**config.mk**
```make
export PLATFORM = asap7
export DESIGN_NAME = adder_tree_arbiter
export DESIGN_NICKNAME = d
export VERILOG_FILES = /design/src/rtl/adder_tree_arbiter.sv
export SDC_FILE = /design/constraint.sdc
export NUM_CORES = 1
export LEC_CHECK = 0
export ABC_AREA = 0
export BUFFER_PORTS_ARGS = -buffer_cell BUFx4_ASAP7_75t_R
export CAP_MARGIN = 0
export CORE_MARGIN = 1
export CORE_UTILIZATION = 55
export CORNER = TC
export DETAILED_ROUTE_END_ITERATION = 10
export PLACE_DENSITY = 0.88
export REMOVE_ABC_BUFFERS = 1
export SYNTH_ARGS = -nofsm -noshare
export SYNTH_HDL_FRONTEND = slang
export SYNTH_SLANG_ARGS = --single-unit
export TNS_END_PERCENT = 50
```
**constraint.sdc**
```tcl
# times in ps, capacitances in fF
create_clock -name clk -period 855 [get_ports clk]
set_clock_uncertainty 20 [all_clocks]
set_input_delay 171 -clock clk [delete_from_list [all_inputs] [get_ports clk]]
set_output_delay 171 -clock clk [all_outputs]
set_load 0.5 [all_outputs]
```
**src/rtl/adder_tree_arbiter.sv**
```systemverilog
// Round-robin front end for a shared 5-operand pipelined adder tree.
// Requester IDs travel down a valid/tag delay line matched to the tree latency.
module adder_tree_arbiter #(
   parameter int N        = 4,
   parameter int W        = 16,
   parameter int TREE_LAT = 4,
   parameter int IDW      = 2
) (
   input  logic               clk,
   input  logic               rst_n,
   input  logic               hold,
   input  logic [N-1:0]       req_valid,
   output logic [N-1:0]       req_ready,
   input  logic [N*5*W-1:0]   req_data,
   output logic [W-1:0]       tree_a,
   output logic [W-1:0]       tree_b,
   output logic [W-1:0]       tree_c,
   output logic [W-1:0]       tree_d,
   output logic [W-1:0]       tree_e,
   input  logic [W-1:0]       tree_out,
   output logic               rsp_valid,
   output logic [IDW-1:0]     rsp_id,
   output logic [W-1:0]       rsp_data,
   output logic               busy
);

   localparam int OPW = 5 * W;

   logic [IDW-1:0]                ptr;
   logic [IDW-1:0]                gnt_id;
   logic [IDW-1:0]                idx;
   logic                          gnt_any;
   logic [OPW-1:0]                gnt_data;
   logic [TREE_LAT:0]             vld_pipe;
   logic [TREE_LAT:0][IDW-1:0]    id_pipe;

   // Search starts one past the last winner, so the winner drops to lowest priority.
   always_comb begin
      req_ready = '0;
      gnt_any   = 1'b0;
      gnt_id    = '0;
      idx       = '0;
      for (int k = 0; k < N; k++) begin
         idx = IDW'((int'(ptr) + 1 + k) % N);
         if (!hold && !gnt_any && req_valid[idx]) begin
            req_ready[idx] = 1'b1;
            gnt_any        = 1'b1;
            gnt_id         = idx;
         end
      end
   end

   always_comb begin
      gnt_data = '0;
      for (int i = 0; i < N; i++)
         if (req_ready[i]) gnt_data = gnt_data | req_data[i*OPW +: OPW];
   end

   always_ff @(posedge clk or negedge rst_n) begin
      if (!rst_n) begin
         ptr       <= IDW'(N - 1);
         tree_a    <= '0;
         tree_b    <= '0;
         tree_c    <= '0;
         tree_d    <= '0;
         tree_e    <= '0;
         vld_pipe  <= '0;
         id_pipe   <= '0;
         rsp_valid <= 1'b0;
         rsp_id    <= '0;
         rsp_data  <= '0;
         busy      <= 1'b0;
      end else begin
         // Operands hold when idle; the tree keeps summing them but the tag is invalid.
         if (gnt_any) begin
            ptr    <= gnt_id;
            tree_a <= gnt_data[0*W +: W];
            tree_b <= gnt_data[1*W +: W];
            tree_c <= gnt_data[2*W +: W];
            tree_d <= gnt_data[3*W +: W];
            tree_e <= gnt_data[4*W +: W];
         end
         vld_pipe  <= {vld_pipe[TREE_LAT-1:0], gnt_any};
         id_pipe   <= {id_pipe[TREE_LAT-1:0], gnt_id};
         rsp_valid <= vld_pipe[TREE_LAT];
         if (vld_pipe[TREE_LAT]) begin
            rsp_id   <= id_pipe[TREE_LAT];
            rsp_data <= tree_out;
         end
         busy <= gnt_any | (|vld_pipe);
      end
   end

endmodule

```
**asap7_excerpts/config.mk**
```make
# Some lines of asap7/config.mk
# The design's config.mk overrides what is set with ?=.
export DONT_USE_CELLS          = *x1p*_ASAP7* *xp*_ASAP7*
export DONT_USE_CELLS          += SDF* ICG*
export IO_PLACER_H             ?= M4
export IO_PLACER_V             ?= M5
export PLACE_DENSITY ?= 0.60
export MIN_ROUTING_LAYER       ?= M2
export MIN_CLK_ROUTING_LAYER   ?= M4
export MAX_ROUTING_LAYER       ?= M7
```
**asap7_excerpts/tech.lef**
```lef
# Some lines of asap7/lef/asap7_tech_1x_201209.lef
LAYER M2
  TYPE ROUTING ;
  DIRECTION HORIZONTAL ;
  WIDTH 0.018 ;
  PITCH 0.045 0.036 ;
END M2
LAYER M3
  TYPE ROUTING ;
  DIRECTION VERTICAL ;
  PITCH 0.036 ;
  WIDTH 0.018 ;
END M3
LAYER M4
  TYPE ROUTING ;
  DIRECTION HORIZONTAL ;
  PITCH 0.048 ;
  WIDTH 0.024 ;
END M4
LAYER M5
  TYPE ROUTING ;
  DIRECTION VERTICAL ;
  PITCH 0.048 ;
  WIDTH 0.024 ;
END M5
LAYER M6
  TYPE ROUTING ;
  DIRECTION HORIZONTAL ;
  PITCH 0.064 ;
  WIDTH 0.032 ;
END M6
LAYER M7
  TYPE ROUTING ;
  DIRECTION VERTICAL ;
  PITCH 0.064 ;
  WIDTH 0.032 ;
  TYPE ROUTING ;
  DIRECTION VERTICAL ;
END M7
# Some lines of asap7/lef/asap7sc7p5t_28_R_1x_220121a.lef
SITE asap7sc7p5t
  CLASS CORE ;
  SIZE 0.054 BY 0.270 ;
END asap7sc7p5t
```
**asap7_excerpts/setRC.tcl**
```tcl
# Some lines of asap7/setRC.tcl
# Resistance in kohm and capacitance in fF, per um of wire. Final timing uses extracted values instead.
set_layer_rc -layer M2 -resistance 4.62311E-02 -capacitance 1.84542E-01
set_layer_rc -layer M3 -resistance 3.63251E-02 -capacitance 1.53955E-01
set_layer_rc -layer M4 -resistance 2.03083E-02 -capacitance 1.89434E-01
set_layer_rc -layer M5 -resistance 1.93005E-02 -capacitance 1.71593E-01
set_layer_rc -layer M6 -resistance 1.18619E-02 -capacitance 1.76146E-01
set_layer_rc -layer M7 -resistance 1.25311E-02 -capacitance 1.47030E-01
set_wire_rc -signal -resistance 3.23151E-02 -capacitance 1.73323E-01
set_wire_rc -clock -resistance 5.13971E-02 -capacitance 1.44549E-01
```
**asap7_excerpts/cells.lib**
```liberty
/* Excerpt of the cell library that the flow read, with its values unchanged. It holds, for a
   selection of cell families, the type with the most total area after synthesis of the first run.
   It also covers part of the worst setup path after layout of the first run. Delay tables are given
   for some arcs of that path. The other tables are samples, cut to their first index points. Units
   and nominal conditions, the same in each file, are given once. Everything else is left out. */
/* asap7/lib/NLDM/asap7sc7p5t_AO_RVT_TT_nldm_211120.lib.gz */
library (asap7sc7p5t_AO_RVT_TT_nldm_211120) {
  delay_model : table_lookup;
  capacitive_load_unit (1,ff);
  leakage_power_unit : "1pW";
  time_unit : "1ps";
  voltage_unit : "1V";
  nom_temperature : 25;
  nom_voltage : 0.7;
  operating_conditions (PVT_0P7V_25C) {
    process : 1;
    temperature : 25;
    voltage : 0.7;
  }
  cell (AO221x1_ASAP7_75t_R) {
    area : 0.1458;
    leakage_power () {
      value : 116.07;
    }
    pin (Y) {
      direction : output;
      function : "(A1 * A2) + (B1 * B2) + (C)";
      max_capacitance : 46.08;
    }
    pin (A1) {
      direction : input;
      capacitance : 0.47191;
    }
    pin (A2) {
      direction : input;
      capacitance : 0.437606;
    }
    pin (B1) {
      direction : input;
      capacitance : 0.517836;
    }
    pin (B2) {
      direction : input;
      capacitance : 0.484954;
    }
    pin (C) {
      direction : input;
      capacitance : 0.481658;
    }
  }
}
/* asap7/lib/NLDM/asap7sc7p5t_INVBUF_RVT_TT_nldm_220122.lib.gz */
library (asap7sc7p5t_INVBUF_RVT_TT_nldm_211120) {
  lu_table_template (delay_template_7x7_x1) {
    variable_1 : input_net_transition;
    variable_2 : total_output_net_capacitance;
  }
  cell (BUFx4_ASAP7_75t_R) {
    area : 0.10206;
    pin (Y) {
      direction : output;
      function : "A";
      max_capacitance : 184.32;
      timing () {
        related_pin : "A";
        timing_sense : positive_unate;
        timing_type : combinational;
        cell_rise (delay_template_7x7_x1) {
          index_1 ("5, 10, 20, 40, 80, 160, 320");
          index_2 ("2.88, 5.76, 11.52, 23.04, 46.08, 92.16, 184.32");
          values ( \
            "23.7587, 27.5835, 34.109, 46.0553, 69.2477, 115.287, 207.132", \
            "25.4088, 29.4016, 35.8348, 47.7925, 71.0026, 117.017, 208.998", \
            "28.9771, 32.7854, 39.2986, 51.2578, 74.4463, 120.468, 212.361", \
            "35.6106, 39.4194, 45.9622, 57.8366, 80.9503, 126.823, 218.753", \
            "45.6689, 49.6695, 56.3117, 68.2579, 91.2404, 137.248, 229.125", \
            "59.2667, 63.6185, 70.3686, 82.6114, 105.562, 151.419, 242.973", \
            "76.7032, 81.6944, 89.2514, 101.57, 124.54, 170.265, 262.29" \
          );
        }
      }
    }
    pin (A) {
      direction : input;
      capacitance : 0.538751;
    }
  }
  cell (INVx1_ASAP7_75t_R) {
    area : 0.04374;
    leakage_power () {
      value : 51.1588;
    }
    pin (Y) {
      direction : output;
      function : "!A";
      max_capacitance : 46.08;
    }
    pin (A) {
      direction : input;
      capacitance : 0.619928;
    }
  }
}
/* asap7/lib/NLDM/asap7sc7p5t_OA_RVT_TT_nldm_211120.lib.gz */
library (asap7sc7p5t_OA_RVT_TT_nldm_211120) {
  power_lut_template (power_template_7x7_x1) {
    variable_1 : input_transition_time;
    variable_2 : total_output_net_capacitance;
  }
  cell (OA31x2_ASAP7_75t_R) {
    area : 0.2187;
    leakage_power () {
      value : 191.122;
    }
    pin (Y) {
      direction : output;
      function : "(A1 * B1) + (A2 * B1) + (A3 * B1)";
      max_capacitance : 92.16;
      internal_power () {
        related_pin : "B1";
        when : "(!A1 * !A2 * A3)";
        rise_power (power_template_7x7_x1) {
          index_1 ("5, 10, 20");
          index_2 ("1.44, 2.88, 5.76");
          values ( \
            "0.171926, 0.178345, 0.186453", \
            "0.169517, 0.176106, 0.184157", \
            "0.165134, 0.170577, 0.177842" \
          );
        }
      }
    }
    pin (A1) {
      direction : input;
      capacitance : 0.881756;
    }
    pin (A2) {
      direction : input;
      capacitance : 0.886317;
    }
    pin (A3) {
      direction : input;
      capacitance : 1.06364;
    }
    pin (B1) {
      direction : input;
      capacitance : 0.5018;
    }
  }
}
/* asap7/lib/NLDM/asap7sc7p5t_SEQ_RVT_TT_nldm_220123.lib */
library (asap7sc7p5t_SEQ_RVT_TT_nldm_220123) {
  lu_table_template (delay_template_7x7) {
    variable_1 : input_net_transition;
    variable_2 : total_output_net_capacitance;
  }
  power_lut_template (passive_power_template_7x1) {
    variable_1 : input_transition_time;
  }
  cell (DFFASRHQNx1_ASAP7_75t_R) {
    area : 0.37908;
    leakage_power () {
      value : 288.555;
    }
    pin (QN) {
      direction : output;
      function : "IQN";
      max_capacitance : 46.08;
      timing () {
        related_pin : "CLK";
        timing_sense : non_unate;
        timing_type : rising_edge;
        cell_rise (delay_template_7x7) {
          index_1 ("5, 10, 20, 40, 80, 160, 320");
          index_2 ("0.72, 1.44, 2.88, 5.76, 11.52, 23.04, 46.08");
          values ( \
            "51.286, 56.4726, 65.0016, 79.1087, 103.387, 149.391, 240.437", \
            "53.0107, 58.1956, 66.7304, 80.8384, 105.117, 151.12, 242.151", \
            "56.3661, 61.5683, 70.0939, 84.197, 108.496, 154.343, 245.679", \
            "61.9452, 67.1315, 75.668, 89.7751, 114.05, 160.054, 251.087", \
            "69.8395, 75.034, 83.5705, 97.6775, 121.97, 167.944, 259.157", \
            "80.5917, 85.7686, 94.3048, 108.414, 132.658, 178.637, 269.669", \
            "94.6007, 99.7828, 108.309, 122.414, 146.703, 192.672, 283.54" \
          );
        }
      }
    }
    pin (CLK) {
      direction : input;
      capacitance : 0.462899;
      internal_power () {
        when : "(!D * !RESETN * !SETN * !QN)";
        rise_power (passive_power_template_7x1) {
          index_1 ("5, 10");
          values ( \
            "0.267014, 0.264108" \
          );
        }
      }
    }
    pin (D) {
      direction : input;
      capacitance : 0.561679;
    }
    pin (RESETN) {
      direction : input;
      capacitance : 0.73979;
    }
    pin (SETN) {
      direction : input;
      capacitance : 1.07945;
    }
    ff (IQN,IQNN) {
      clear : "!SETN";
      clocked_on : "CLK";
      next_state : "!D";
      preset : "!RESETN";
    }
  }
}
/* asap7/lib/NLDM/asap7sc7p5t_SIMPLE_RVT_TT_nldm_211120.lib.gz */
library (asap7sc7p5t_SIMPLE_RVT_TT_nldm_211120) {
  cell (AND2x2_ASAP7_75t_R) {
    area : 0.08748;
    leakage_power () {
      value : 149.786;
    }
    pin (Y) {
      direction : output;
      function : "(A * B)";
      max_capacitance : 92.16;
    }
    pin (A) {
      direction : input;
      capacitance : 0.483326;
    }
    pin (B) {
      direction : input;
      capacitance : 0.526322;
    }
  }
}
```
======== Word-level counts from Yosys, hierarchy flattened ========
Index checks and enable logic that the tools add are counted.
Widths: inputs -> output; s select.
word-level totals
  memory bits (read-only) ................. 0
  bits of input ports ..................... 343
  bits in writable memories ............... 0
  output and inout bits ................... 104
  register bits ........................... 117
  latch bits .............................. 0
  logic and storage cells ................. 83
  memories ................................ 0
cells by class
  muxes and demuxes ....................... 32
  bitwise logic cells ..................... 7
  reduce and logical (&&, ||, !) cells .... 16
  divide/modulo/power cells ............... 0
  $lt $le $gt $ge ......................... 8
  add/sub/neg operators ................... 4
  multiply operators ...................... 0
  shifts and indexed selects .............. 0
  eq/ne operators ......................... 0
operator list
  kind                 count
  $mux 80              4
  $or 80x80->80        3
  $mux 4               4
  $lt 2x3->1 const B   4
  $mux 1               12
  $or 4x4->4           3
  $logic_and 1x1->1    11
  $bmux 1 s2           4
  $demux 1 s2          4
  $ge 2x1->1 const B   4
  $mux 2               4
  $add 2x2->2 const B  3
  $reduce_or 5->1      1
  $logic_not 1->1      4
  $add 2x1->2 const B  1
  $or 1x1->1           1

======== Depth between registers and ports, before layout ========
Gate-level depths: netlist of the first run.
  depth in word-level cells ............... 24
  gate-level depth with buffers ........... 11

======== Worst setup path after synthesis of the first run ========
Ideal clock, no wire load.
  path kind ............................... in2out
  start point ............................. in req_valid[2]
  end point ............................... out req_ready[1]
  required time ........................... 664.0 ps
  setup slack ............................. 259.6 ps
  stages .................................. 8
  data arrival time ....................... 404.4 ps
  buffers on the path ..................... 2
  cell sequence ........................... OR2x2 OA211x2 AO21x1 OR5x1 AO32x1 BUFx12f BUFx12f INVx1
on the way
  word-level cells in the longest chain between the ends .. 16
  elaborated cells between the ends (all ways) .. 28
  those cells by class .................... 15 x mux; 3 x bitwise; 10 x reduce/logical
ends and longest elaborated chain
  item                             line  RTL
  from (decl)                      12    input logic [N-1:0] req_valid,
  $bmux 1 s2                       45    if (!hold && !gnt_any && req_valid[idx]) begin
  $mux 1 (not written as such)     45
  $logic_and 1x1->1                45
  $mux 1                           45
  $logic_not 1->1                  45
  $logic_and 1x1->1 (2 in series)  45
  $mux 1                           45
  $logic_not 1->1                  45
  $logic_and 1x1->1 (2 in series)  45
  $mux 1                           45
  $logic_not 1->1                  45
  $logic_and 1x1->1 (2 in series)  45
  $mux 4 *                         45
  to (decl)                        13    output logic [N-1:0] req_ready,
Mark *: on every way between the ends. The rest lies on a longest branch, timed or not. The select of a mux whose other input is x is not followed.

======== Worst setup path in the final report of the first run ========
  start point ............................. reg ptr[0]
  end point ............................... out req_ready[3]
on the way
  word-level cells in the longest chain between the ends .. 17
  elaborated cells between the ends (all ways) .. 52
  those cells by class .................... 4 x add/sub; 8 x order compare; 23 x mux; 3 x bitwise; 14 x reduce/logical
ends and longest elaborated chain
  item                                                                 line  RTL
  from (decl)                                                          29    logic [IDW-1:0] ptr;
  from (signal assigned)                                               61    ptr <= IDW'(N - 1);
  from (signal assigned)                                               76    ptr <= gnt_id;
  $add 2x1->2 *                                                        44    idx = IDW'((int'(ptr) + 1 + k) % N);
  parallel branches: the longest is 15 deep, another holds $lt 2x3->1  n/a
  $mux 4 *                                                             45
Mark *: on every way between the ends. The select of a mux whose other input is x is not followed.

======== The excerpt's cells in the synthesized netlist of the first run ========
instances and area
  cell type         count  area (um2)
  DFFASRHQNx1       117    44.352
  OA31x2            83     18.152
  AND2x2            179    15.659
  INVx1             281    12.291
  AO221x1           82     11.956
  other types (26)  403    42.165
  total             1145   144.575

======== Worst setup path after layout of the first run, arc by arc ========
Loads are pin plus wire capacitance. Wire resistance can move a delay away from a plain table lookup.
start of the path
  path kind ............................... reg2out
  launch clock arrival .................... 83.9 ps
arcs
  cell type    arc      transitions  input wire delay (ps)  input transition (ps)  fanout  load capacitance (fF)  arc delay (ps)  output arrival (ps)
  DFFASRHQNx1  CLK->QN  rise->rise   0.0                    16.2                   20      18.24                  131.2           215.0
  INVx4        A->Y     rise->fall   6.3                    179.5                  11      8.52                   37.7            259.0
  OA21x2       A1->Y    fall->fall   0.4                    50.1                   4       3.11                   37.9            297.3
  OA21x2       A1->Y    fall->fall   0.2                    18.0                   11      8.05                   39.8            337.2
  OR5x1        D->Y     fall->fall   1.1                    35.3                   2       1.29                   54.1            392.5
  AO221x2      B1->Y    fall->fall   0.1                    22.7                   22      26.47                  79.0            471.6
  INVx1        A->Y     fall->rise   4.4                    109.8                  1       0.73                   24.0            500.0
  BUFx4        A->Y     rise->rise   0.1                    28.1                   1       0.82                   28.9            529.1
at the end point
  data arrival time ....................... 529.2 ps
  required time ........................... 664.0 ps
  setup slack ............................. 134.8 ps

==> results by group, run 1 <==
Global route
  • Largest net degree at the start of global routing: 163
  • Gr usage total: 15.5%
  • First-pass GRT wire length: 6400 um
  • Grt ovf: 0
  • Vias in the first global route: 12026

Route
  • Detail Route Antenna Nets: 0
  • Vias: 12661
  • Final wirelength: 4300 um
  • M2 WL: between 1000 and 1500 um
  • M4 routed WL: 847 um
  • DR iter-0 viols: 302
  • Residual DRC count: 0
  • M3 routed WL: 1880 um
  • Routed len/inst: 2.41 um
  • Drt first pass iters: 6
  • Mean number of vias per cell: 7.11

Cells and area
  • Share of layout cells above drive strength 1: between 40 and 50%
  • Most common cell after layout, fill and taps aside: BUFx4
  • Nets: 1993
  • # diodes: 0
  • Layout Utilization: 76.4%
  • Layout area overhead: 35.8%
  • Most frequent cells in the layout: BUFx4, INVx1, AND2x2
  • Fillers: 1284

Worst setup path
  • CP Max Fanout: 22
  • Slowest stage cell, crit path: DFFASRHQNx1
  • CP Data Required Time: 664 ps
  • CP max stage delay: 131 ps
  • Cell Chain, Critical Path: INVx4 > OA21x2 > OA21x2 > OR5x1 > AO221x2 > INVx1 > BUFx4
  • Critical path type: reg -> out
  • Most frequent CP cell: OA21x2
  • Arrival @ worst endpoint: 529 ps
  • Crit start category: flop
  • Worst Setup End Kind: output port

Power and ir drop
  • Cell Pwr Density: 8240 nW/um^2
  • Peak VDD IR: 5750 uV
  • Leakage: 149 nW

Synthesis
  • Simple-Gate Fraction of Synth Area: between 10% and 20%
  • Ys async rst share: 100%
  • Yosys reg bits: 117
  • Syn Area/Cell: 0.126 um^2
  • Mapped Area: 145 um^2
  • Top FF cell, synth: DFFASRHQNx1
  • Count of cell types in the netlist: 31
  • Share of the synthesized area in the top cell type: 30.7%
  • Main combinational cell family by area after synthesis: compound AO/OA/AOI/OAI gates
  • Complex-gate fraction of the synthesized area: 37.0%
  • XOR/XNOR share of the synthesized area: 0.111%
  • Adder-Cell Fraction of Synth Area: 0%
  • Mapped Cells: approximately 1100
  • Leading area contributor after synthesis: DFFASRHQNx1
  • Synth warn: 1
  • Sequential fraction of the synthesis area: 30.7%
  • Synth area leaders: DFFASRHQNx1, OA31x2, AND2x2

Flow run
  • Max-Cap Viols: 0

Floorplanning
  • Core footprint: 257 um^2
  • Row count: 59
  • Die area: 332 um^2
  • Ports: 447
  • Die height: 18.2 um
  • Initial core utilization: roughly 56%
  • Die width: 18.2 um

Place
  • DP Worst Slack: 181 ps
  • Port Buffers: 446
  • Routability cong.: ~0.6
  • Post-DP HPWL: 3230 um

Timing
  • Fin Hold WS: 21.9 ps
  • Final setup margin: roughly 130 ps
  • Hold Fails Final Rpt: 0
  • FMAX: 1390 MHz
  • Min Tclk post-route: 720 ps
  • Worst slew pin tran: 343 ps
  • Max-slew violations: 41
  • RSZ-0062 raised after global routing: false
  • Worst slew margin: -7.21%
  • Final period utilization: 84.2%
  • Setup violators final: 0

Hold path
  • Hold crit path type: reg -> reg

Clock tree
  • TritonCTS buffer count: 17
  • Hold_buf cts: 0
  • Post-CTS setup buffers: 0
  • CTS tree: built
  • Clk root buf: BUFx4
  • CTS H-Tree Depth: 4
  • # clock sinks: around 120
  • CTS clk-pin slew, worst paths: 16 ps
  • Post-cts gate resize count: 0
  • CTS Buffer Depth: 2
  • Latest clock arrival within the worst-skew pair: around 84 ps

Outcome
  • Failing checks: max-slew violations
  • Status: finished with violations
[state kept, by name (all words and copies together) (netlist names)]
name       cells
rsp_data      16
tree_c        16
rsp_id         2
id_pipe       10
tree_e        16
tree_d        16
ptr            2
tree_a        16
busy           1
tree_b        16
rsp_valid      1
vld_pipe       5
[logic make-up (layout without fill, tap and decap cells)]
family | count (synthesis) | count (layout)
xor gates and xnor gates | 1 | 1
buffers and inverters | 370 | 772
DFF | 117 | 117
and+or+nand+nor | 284 | 284
AOI/OAI and AO/OA | 372 | 372
other | 1 | 117
[critical path, delay by kind of cell, from the launching register on]
kind	cells	cell delay [ps]
simple gates	1	54
buf+inv	3	91
compound gates	3	157
flops	1	131
[synthesized netlist by cell type, types with 2 or more instances]
| cell type | count |
|---|---|
| OAI21x1 | 4 |
| AND4x1 | 2 |
| BUFx12f | 10 |
| AOI21x1 | 2 |
| NAND2x1 | 85 |
| AO221x1 | 82 |
| AND2x2 | 179 |
| BUFx2 | 59 |
| BUFx6f | 10 |
| OR2x2 | 2 |
| BUFx3 | 8 |
| DFFASRHQNx1 | 117 |
| AO21x1 | 105 |
| OR4x1 | 7 |
| OAI22x1 | 80 |
| OA31x2 | 83 |
| OR3x1 | 3 |
| INVx1 | 281 |
| OA21x2 | 11 |
| AND3x1 | 3 |
| NOR2x1 | 2 |
[metal layers]
metal	GRT usage [%]	vias up	share of wire, %
M1	-	4700	-
M2	30.9	6447	27
M3	28.2	1220	44
M4	9.58	282	20
M5	8.58	8	9.3
M6	0	4	0.023
M7	0	-	0
[metrics by stage]
stage                     instance area [um^2]  instances  TNS (ps)  power [mW]
after global placement                     191       1749         0        1.41
after detailed placement                   191       1749         0        1.43
final                                      196       1781         0        1.62
after global routing                       196       1781         0        1.67
after CTS                                  196       1781         0        1.61
after floorplan                            140       1173    -32120        1.28
[final timing paths]
check | cells after the start | slack, ps | start | to
setup / recovery | 7 | 135 | ptr[0] | req_ready[3]
hold / removal | 1 | 22 | id_pipe[4] | id_pipe[6]
setup reg to reg | 9 | 220 | ptr[0] | tree_c[10]
hold reg to reg | 1 | 22 | id_pipe[4] | id_pipe[6]
max in group asynchronous | 2 | 537 | rst_n | tree_c[12]
min in group asynchronous | 1 | 86 | rst_n | tree_b[3]
[power breakdown]
part           internal [mW]  switching (mW)  total (mW)  leakage [nW]
clock                 0.0966          0.0840       0.181          7.13
sequential             0.299          0.0599       0.359          21.0
combinational          0.580           0.499        1.08           120
[area by class of cell]
type / count / area [um^2] / area share (%)
clock buffers: 18 / 3.57 / 1.82
clock inverters: 14 / 2.07 / 1.05
inverters: 282 / 12.4 / 6.31
multi-input cells: 657 / 78.6 / 40.0
flip-flops and latches: 117 / 44.4 / 22.6
well taps: 118 / 3.44 / 1.75
tie cells: 117 / 5.12 / 2.61
repair buffers: 458 / 46.8 / 23.8
Note: power is estimated with default switching activity, not from simulation.
==> run 2: changes to the inputs <==
ABC_AREA = 1   (was 0)
CORE_UTILIZATION = 52   (was 55)
PLACE_DENSITY = 0.84   (was 0.88)
clock period = 685 ps   (was 855 ps; I/O delays follow)
==> results by group, run 2 <==
Timing
  • Final setup margin: between 50 and 60 ps
  • Final period utilization: 92.4%
  • Max-slew violations: 42
  • Worst slew margin: -23.3%
  • Worst slew pin tran: 395 ps
  • Hold Fails Final Rpt: 0
  • FMAX: 1580 MHz
  • Min Tclk post-route: 633 ps
  • RSZ-0062 raised after global routing: false
  • Setup violators final: 0

Synthesis
  • Share of the synthesized area in the top cell type: between 30% and 40%
  • Synth warn: 1
  • Synth top cells by count: AOI21x1, INVx1, DFFASRHQNx1
  • Synth area leaders: AOI21x1, DFFASRHQNx1, INVx1
  • Count leader, synth: AOI21x1
  • Leading area contributor after synthesis: AOI21x1
  • Yosys reg bits: 117
  • Syn Area/Cell: approximately 0.12 um^2
  • Sequential fraction of the synthesis area: 29.9%
  • Top FF cell, synth: DFFASRHQNx1
  • Count of cell types in the netlist: 27
  • Ys async rst share: 100%
  • Mapped Cells: 1235
  • Mapped Area: 148 um^2

Power and ir drop
  • Total power: 2.17 mW
  • Leakage: 151 nW
  • Cell Pwr Density: 10800 nW/um^2
  • Peak VDD IR: 6740 uV

Hold path
  • Hold Path Stages: 1
  • Hold crit path type: reg -> reg

Worst setup path
  • Reg2reg end: tree_e[11]
  • Worst Setup End Kind: output port
  • Top Family by Delay on Critical Path: simple AND/OR/NAND/NOR gates
  • Critical path type: reg -> out
  • Path length in cells of the critical path: 9
  • Crit start category: flop
  • CP Launch Point: ptr[1]
  • FF-to-FF Start: ptr[1]
  • Arrival @ worst endpoint: about 480 ps
  • Cell Chain, Critical Path: NAND2x2 > INVx3 > NOR2x2 > NOR2x1 > OAI21x1 > NOR2x2 > NAND3x1 > NAND3x1 > BUFx4
  • CP max stage delay: just over 100 ps
  • WP buf/inv: 2
  • Crit path to: req_ready[1]
  • R2R Setup Slk: 86 ps
  • FF-to-FF path depth: 12
  • CP Data Required Time: 528 ps
  • Slowest stage cell, crit path: DFFASRHQNx1
  • CP Max Fanout: 8

Floorplanning
  • Die area: 356 um^2
  • Core footprint: 282 um^2
  • Initial core utilization: a little over half
  • Ports: 447
  • Row count: 62
  • Die width: around 19 um
  • Die height: 18.9 um

Clock tree
  • CTS Buffer Depth: 2
  • TritonCTS buffer count: 17
  • # clock sinks: 117
  • CTS tree: built
  • Hold_buf cts: 0
  • Post-CTS setup buffers: 0
  • Post-cts gate resize count: 0
  • CTS clk-pin slew, worst paths: 17 ps
  • CTS H-Tree Depth: 4
  • Clk root buf: BUFx4
  • Latest clock arrival within the worst-skew pair: 85 ps

Route
  • Detail Route Antenna Nets: 0
  • Drt first pass iters: 4
  • Routed len/inst: 2.24 um
  • Mean number of vias per cell: around 6.7
  • Vias: 12588
  • Final wirelength: approximately 4200 um
  • Residual DRC count: 0
  • DR iter-0 viols: around 230

Global route
  • Largest net degree at the start of global routing: between 80 and 90
  • First-pass GRT wire length: 6490 um
  • Grt ovf: 0
  • Gr usage total: around 14%
  • Vias in the first global route: 11943

Cells and area
  • Share of layout cells above drive strength 1: 28.8%
  • Most frequent cells in the layout: BUFx4, AOI21x1, INVx1
  • Layout area overhead: 35.8%
  • # diodes: 0
  • Fillers: 1524
  • Most common cell after layout, fill and taps aside: BUFx4
  • Nets: 2092

Place
  • Routability cong.: 0.600
  • DP Worst Slack: roughly 110 ps
  • Post-DP HPWL: 3140 um
  • Port Buffers: 446

Outcome
  • Status: finished with violations
  • Failing checks: max-slew violations

Flow run
  • Max-Cap Viols: 0
run 2: cell count changes in the layout (fill, tap and decap cells not counted), moves of 83 or more:
cell     change
AND2x2     -177
AOI21x1    +402
AO21x1      -83
NOR2x1     +108
OA31x2      -83
run 2: layout make-up:
class                      count  area (um^2)  share of cell area (%)
multi-input combinational    669         78.0                    38.8
timing repair buffer         461         47.8                    23.8
sequential                   117         44.4                    22.0
inverter                     366         16.1                    8.02
tie                          117         5.12                    2.54
tap                          124         3.62                    1.80
clock buffer                  17         3.37                    1.67
clock inverter                15         2.74                    1.36
run 2: how the worst min path moves through the flow:
stage | endpoint | start | slack [ps]
final | id_pipe[8] | id_pipe[6] | 22
after global routing | id_pipe[8] | id_pipe[6] | 24
after detailed placement | id_pipe[3] | id_pipe[1] | 27
after floorplan | id_pipe[2] | id_pipe[0] | 27
after global placement | id_pipe[8] | id_pipe[6] | 27
after CTS | id_pipe[8] | id_pipe[6] | 22
run 2: power by group:
| part | switching (mW) | internal [mW] | leakage [nW] |
|---|---|---|---|
| combinational | 0.868 | 0.650 | 123 |
| clock | 0.111 | 0.117 | 7.19 |
| sequential | 0.0440 | 0.378 | 20.9 |
| total | 1.02 | 1.14 | 151 |
run 2: metal layers:
metal / global-route usage, % / routed length (um) / vias up
M7: 0.173 / 6 / -
M4: 8.06 / 723 / 274
M5: 7.59 / 365 / 2
M6: 0 / 0 / 2
M2: 30.8 / 1310 / 6472
M1: - / - / 4712
M3: 25.4 / 1820 / 1126
run 2: cells by family (layout without fill, tap and decap cells):
kind of cell	Yosys count	in the layout	synth area share, %
compound gates	440	440	34.3
buf+inv	448	859	17.4
flops	117	117	29.9
other cells	1	117	0.0295
simple gates	229	229	18.4
run 2: per-stage QoR:
stage,instance area [um^2],hold slack [ps],utilization (%),TNS [ps],instances
2_1_floorplan,144,26.6,-,-39205,1269
3_3_place_gp,195,26.7,69.0,0,1853
3_5_place_dp,195,27.2,69.0,0,1853
4_1_cts,201,22.2,71.2,0,1885
5_1_grt,201,24.2,71.3,0,1886
6_report,201,21.5,71.3,0,1886
==> run 3: changes to the inputs <==
PLACE_DENSITY = 0.85   (was 0.84)
==> results by group, run 3 (synthesis gave the netlist of run 2 again) <==
Outcome
  • Status: finished, final reports clean

Worst setup path
  • R2R Setup Slk: 94 ps
  • Worst Setup End Kind: output port
  • CP Max Fanout: 12
  • Critical path type: reg -> out
  • CP Data Required Time: around 530 ps
  • Crit start category: flop
  • Arrival @ worst endpoint: 488 ps
  • CP Launch Point: ptr[0]
  • FF-to-FF Start: ptr[0]

Floorplanning
  • Initial core utilization: 52.5%
  • Ports: approximately 450
  • Row count: between 60 and 70
  • Die width: about 19 um
  • Die area: about 360 um^2
  • Core footprint: 282 um^2
  • Die height: about 19 um

Place
  • DP Worst Slack: 120 ps
  • Port Buffers: 446
  • Post-DP HPWL: 2920 um
  • Area post-placement: around 200 um^2
  • Routability cong.: 0.578

Cells and area
  • Layout area overhead: 35.1%
  • Most frequent cells in the layout: BUFx4, AOI21x1, INVx1
  • Most common cell after layout, fill and taps aside: BUFx4
  • Share of layout cells above drive strength 1: 28.7%
  • Design Area, Final: 200 um^2
  • FF+latch area: 44.4 um^2
  • Fillers: 1518
  • # diodes: 0
  • Nets: 2091
  • Multi-input gate area: 78.0 um^2

Power and ir drop
  • Leakage: roughly 150 nW
  • Part of the power in registers: approximately a fifth
  • Sw Ratio: 46.1%
  • Cell Pwr Density: 10700 nW/um^2
  • Clock power frac: 10.8%
  • Peak VDD IR: approximately 5400 uV
  • Psw: 0.990 mW
  • Power Internal: 1.16 mW
  • Comb power frac: 69.5%

Clock tree
  • Clk root buf: BUFx4
  • # clock sinks: 117
  • CTS Buffer Depth: 2
  • CTS tree: built
  • Latest clock arrival within the worst-skew pair: 82 ps
  • CTS H-Tree Depth: 4
  • Hold_buf cts: 0
  • Post-CTS setup buffers: 0
  • CTS clk-pin slew, worst paths: 14 ps
  • Post-cts gate resize count: 0
  • TritonCTS buffer count: 17

Route
  • Mean number of vias per cell: 6.59
  • Routed len/inst: 2.10 um
  • Residual DRC count: 0
  • DR iter-0 viols: 140
  • Final wirelength: 3960 um
  • Vias: 12412
  • Detail Route Antenna Nets: 0
  • Drt first pass iters: 3

Timing
  • Hold Fails Final Rpt: 0
  • Worst slew pin tran: 314 ps
  • RSZ-0062 raised after global routing: false
  • Max-slew violations: 0
  • Final setup margin: roughly 40 ps
  • Worst slew margin: 1.88%
  • Fin Hold WS: 22.2 ps
  • Setup violators final: 0
  • Min Tclk post-route: 645 ps
  • Final period utilization: 94.2%
  • FMAX: ~1600 MHz

Global route
  • Grt ovf: 0
  • Vias in the first global route: 11829
  • Gr usage total: 13.7%
  • First-pass GRT wire length: 6220 um
  • Largest net degree at the start of global routing: a little under 90

Hold path
  • Hold crit path type: reg -> reg
  • Hold_sp: id_pipe[4]

Flow run
  • Max-Cap Viols: 0
## run 3: layout make-up
class | count | area share (%)
multi-input cells | 669 | 39.0
repair buffers | 460 | 23.8
flip-flops and latches | 117 | 22.2
inverters | 366 | 8.05
tie cells | 117 | 2.56
clock buffers | 26 | 2.41
well taps | 124 | 1.81
clock inverters | 5 | 0.211
## run 3: final timing paths
check / to / cells after the start
worst max-delay path: req_ready[1] / 9
worst max register to register: tree_a[6] / 12
worst min-delay path: id_pipe[6] / 1
min in group asynchronous: tree_c[9] / 1
worst min register to register: id_pipe[6] / 1
max in group asynchronous: tree_a[1] / 2
## run 3: power groups by stage
stage	Sequential (mW)	Clock (mW)	Combinational, mW
floorplan	0.424	0	1.27
global placement	0.427	0	1.46
detailed placement	0.429	0	1.48
CTS	0.425	0.234	1.49
global route	0.430	0.241	1.56
finish	0.424	0.232	1.49
## run 3: per-layer routing
metal / wire length (um) / track usage (%)
M2: 1210 / 28.3
M7: 0 / 0
M5: 370 / 7.41
M6: 0 / 0
M4: 615 / 6.67
M3: 1770 / 25.5
## run 3: worst max-delay path, stage by stage, from the launching register on
cell,delay (ps)
DFFASRHQNx1,113
NAND2x2,45
INVx3,23
NOR2x2,17
NOR2x1,23
OAI21x1,46
NOR2x2,46
NAND3x1,28
NAND3x1,24
BUFx4,34
## run 3: per-stage QoR
stage | TNS (ps) | total power, mW | utilization (%) | instances
3_5_place_dp | 0 | 1.91 | 69.0 | 1852
2_1_floorplan | -39205 | 1.70 | - | 1269
5_1_grt | 0 | 2.23 | 71.0 | 1884
6_report | 0 | 2.15 | 71.0 | 1884
4_1_cts | 0 | 2.15 | 70.8 | 1883
3_3_place_gp | 0 | 1.89 | 69.0 | 1852
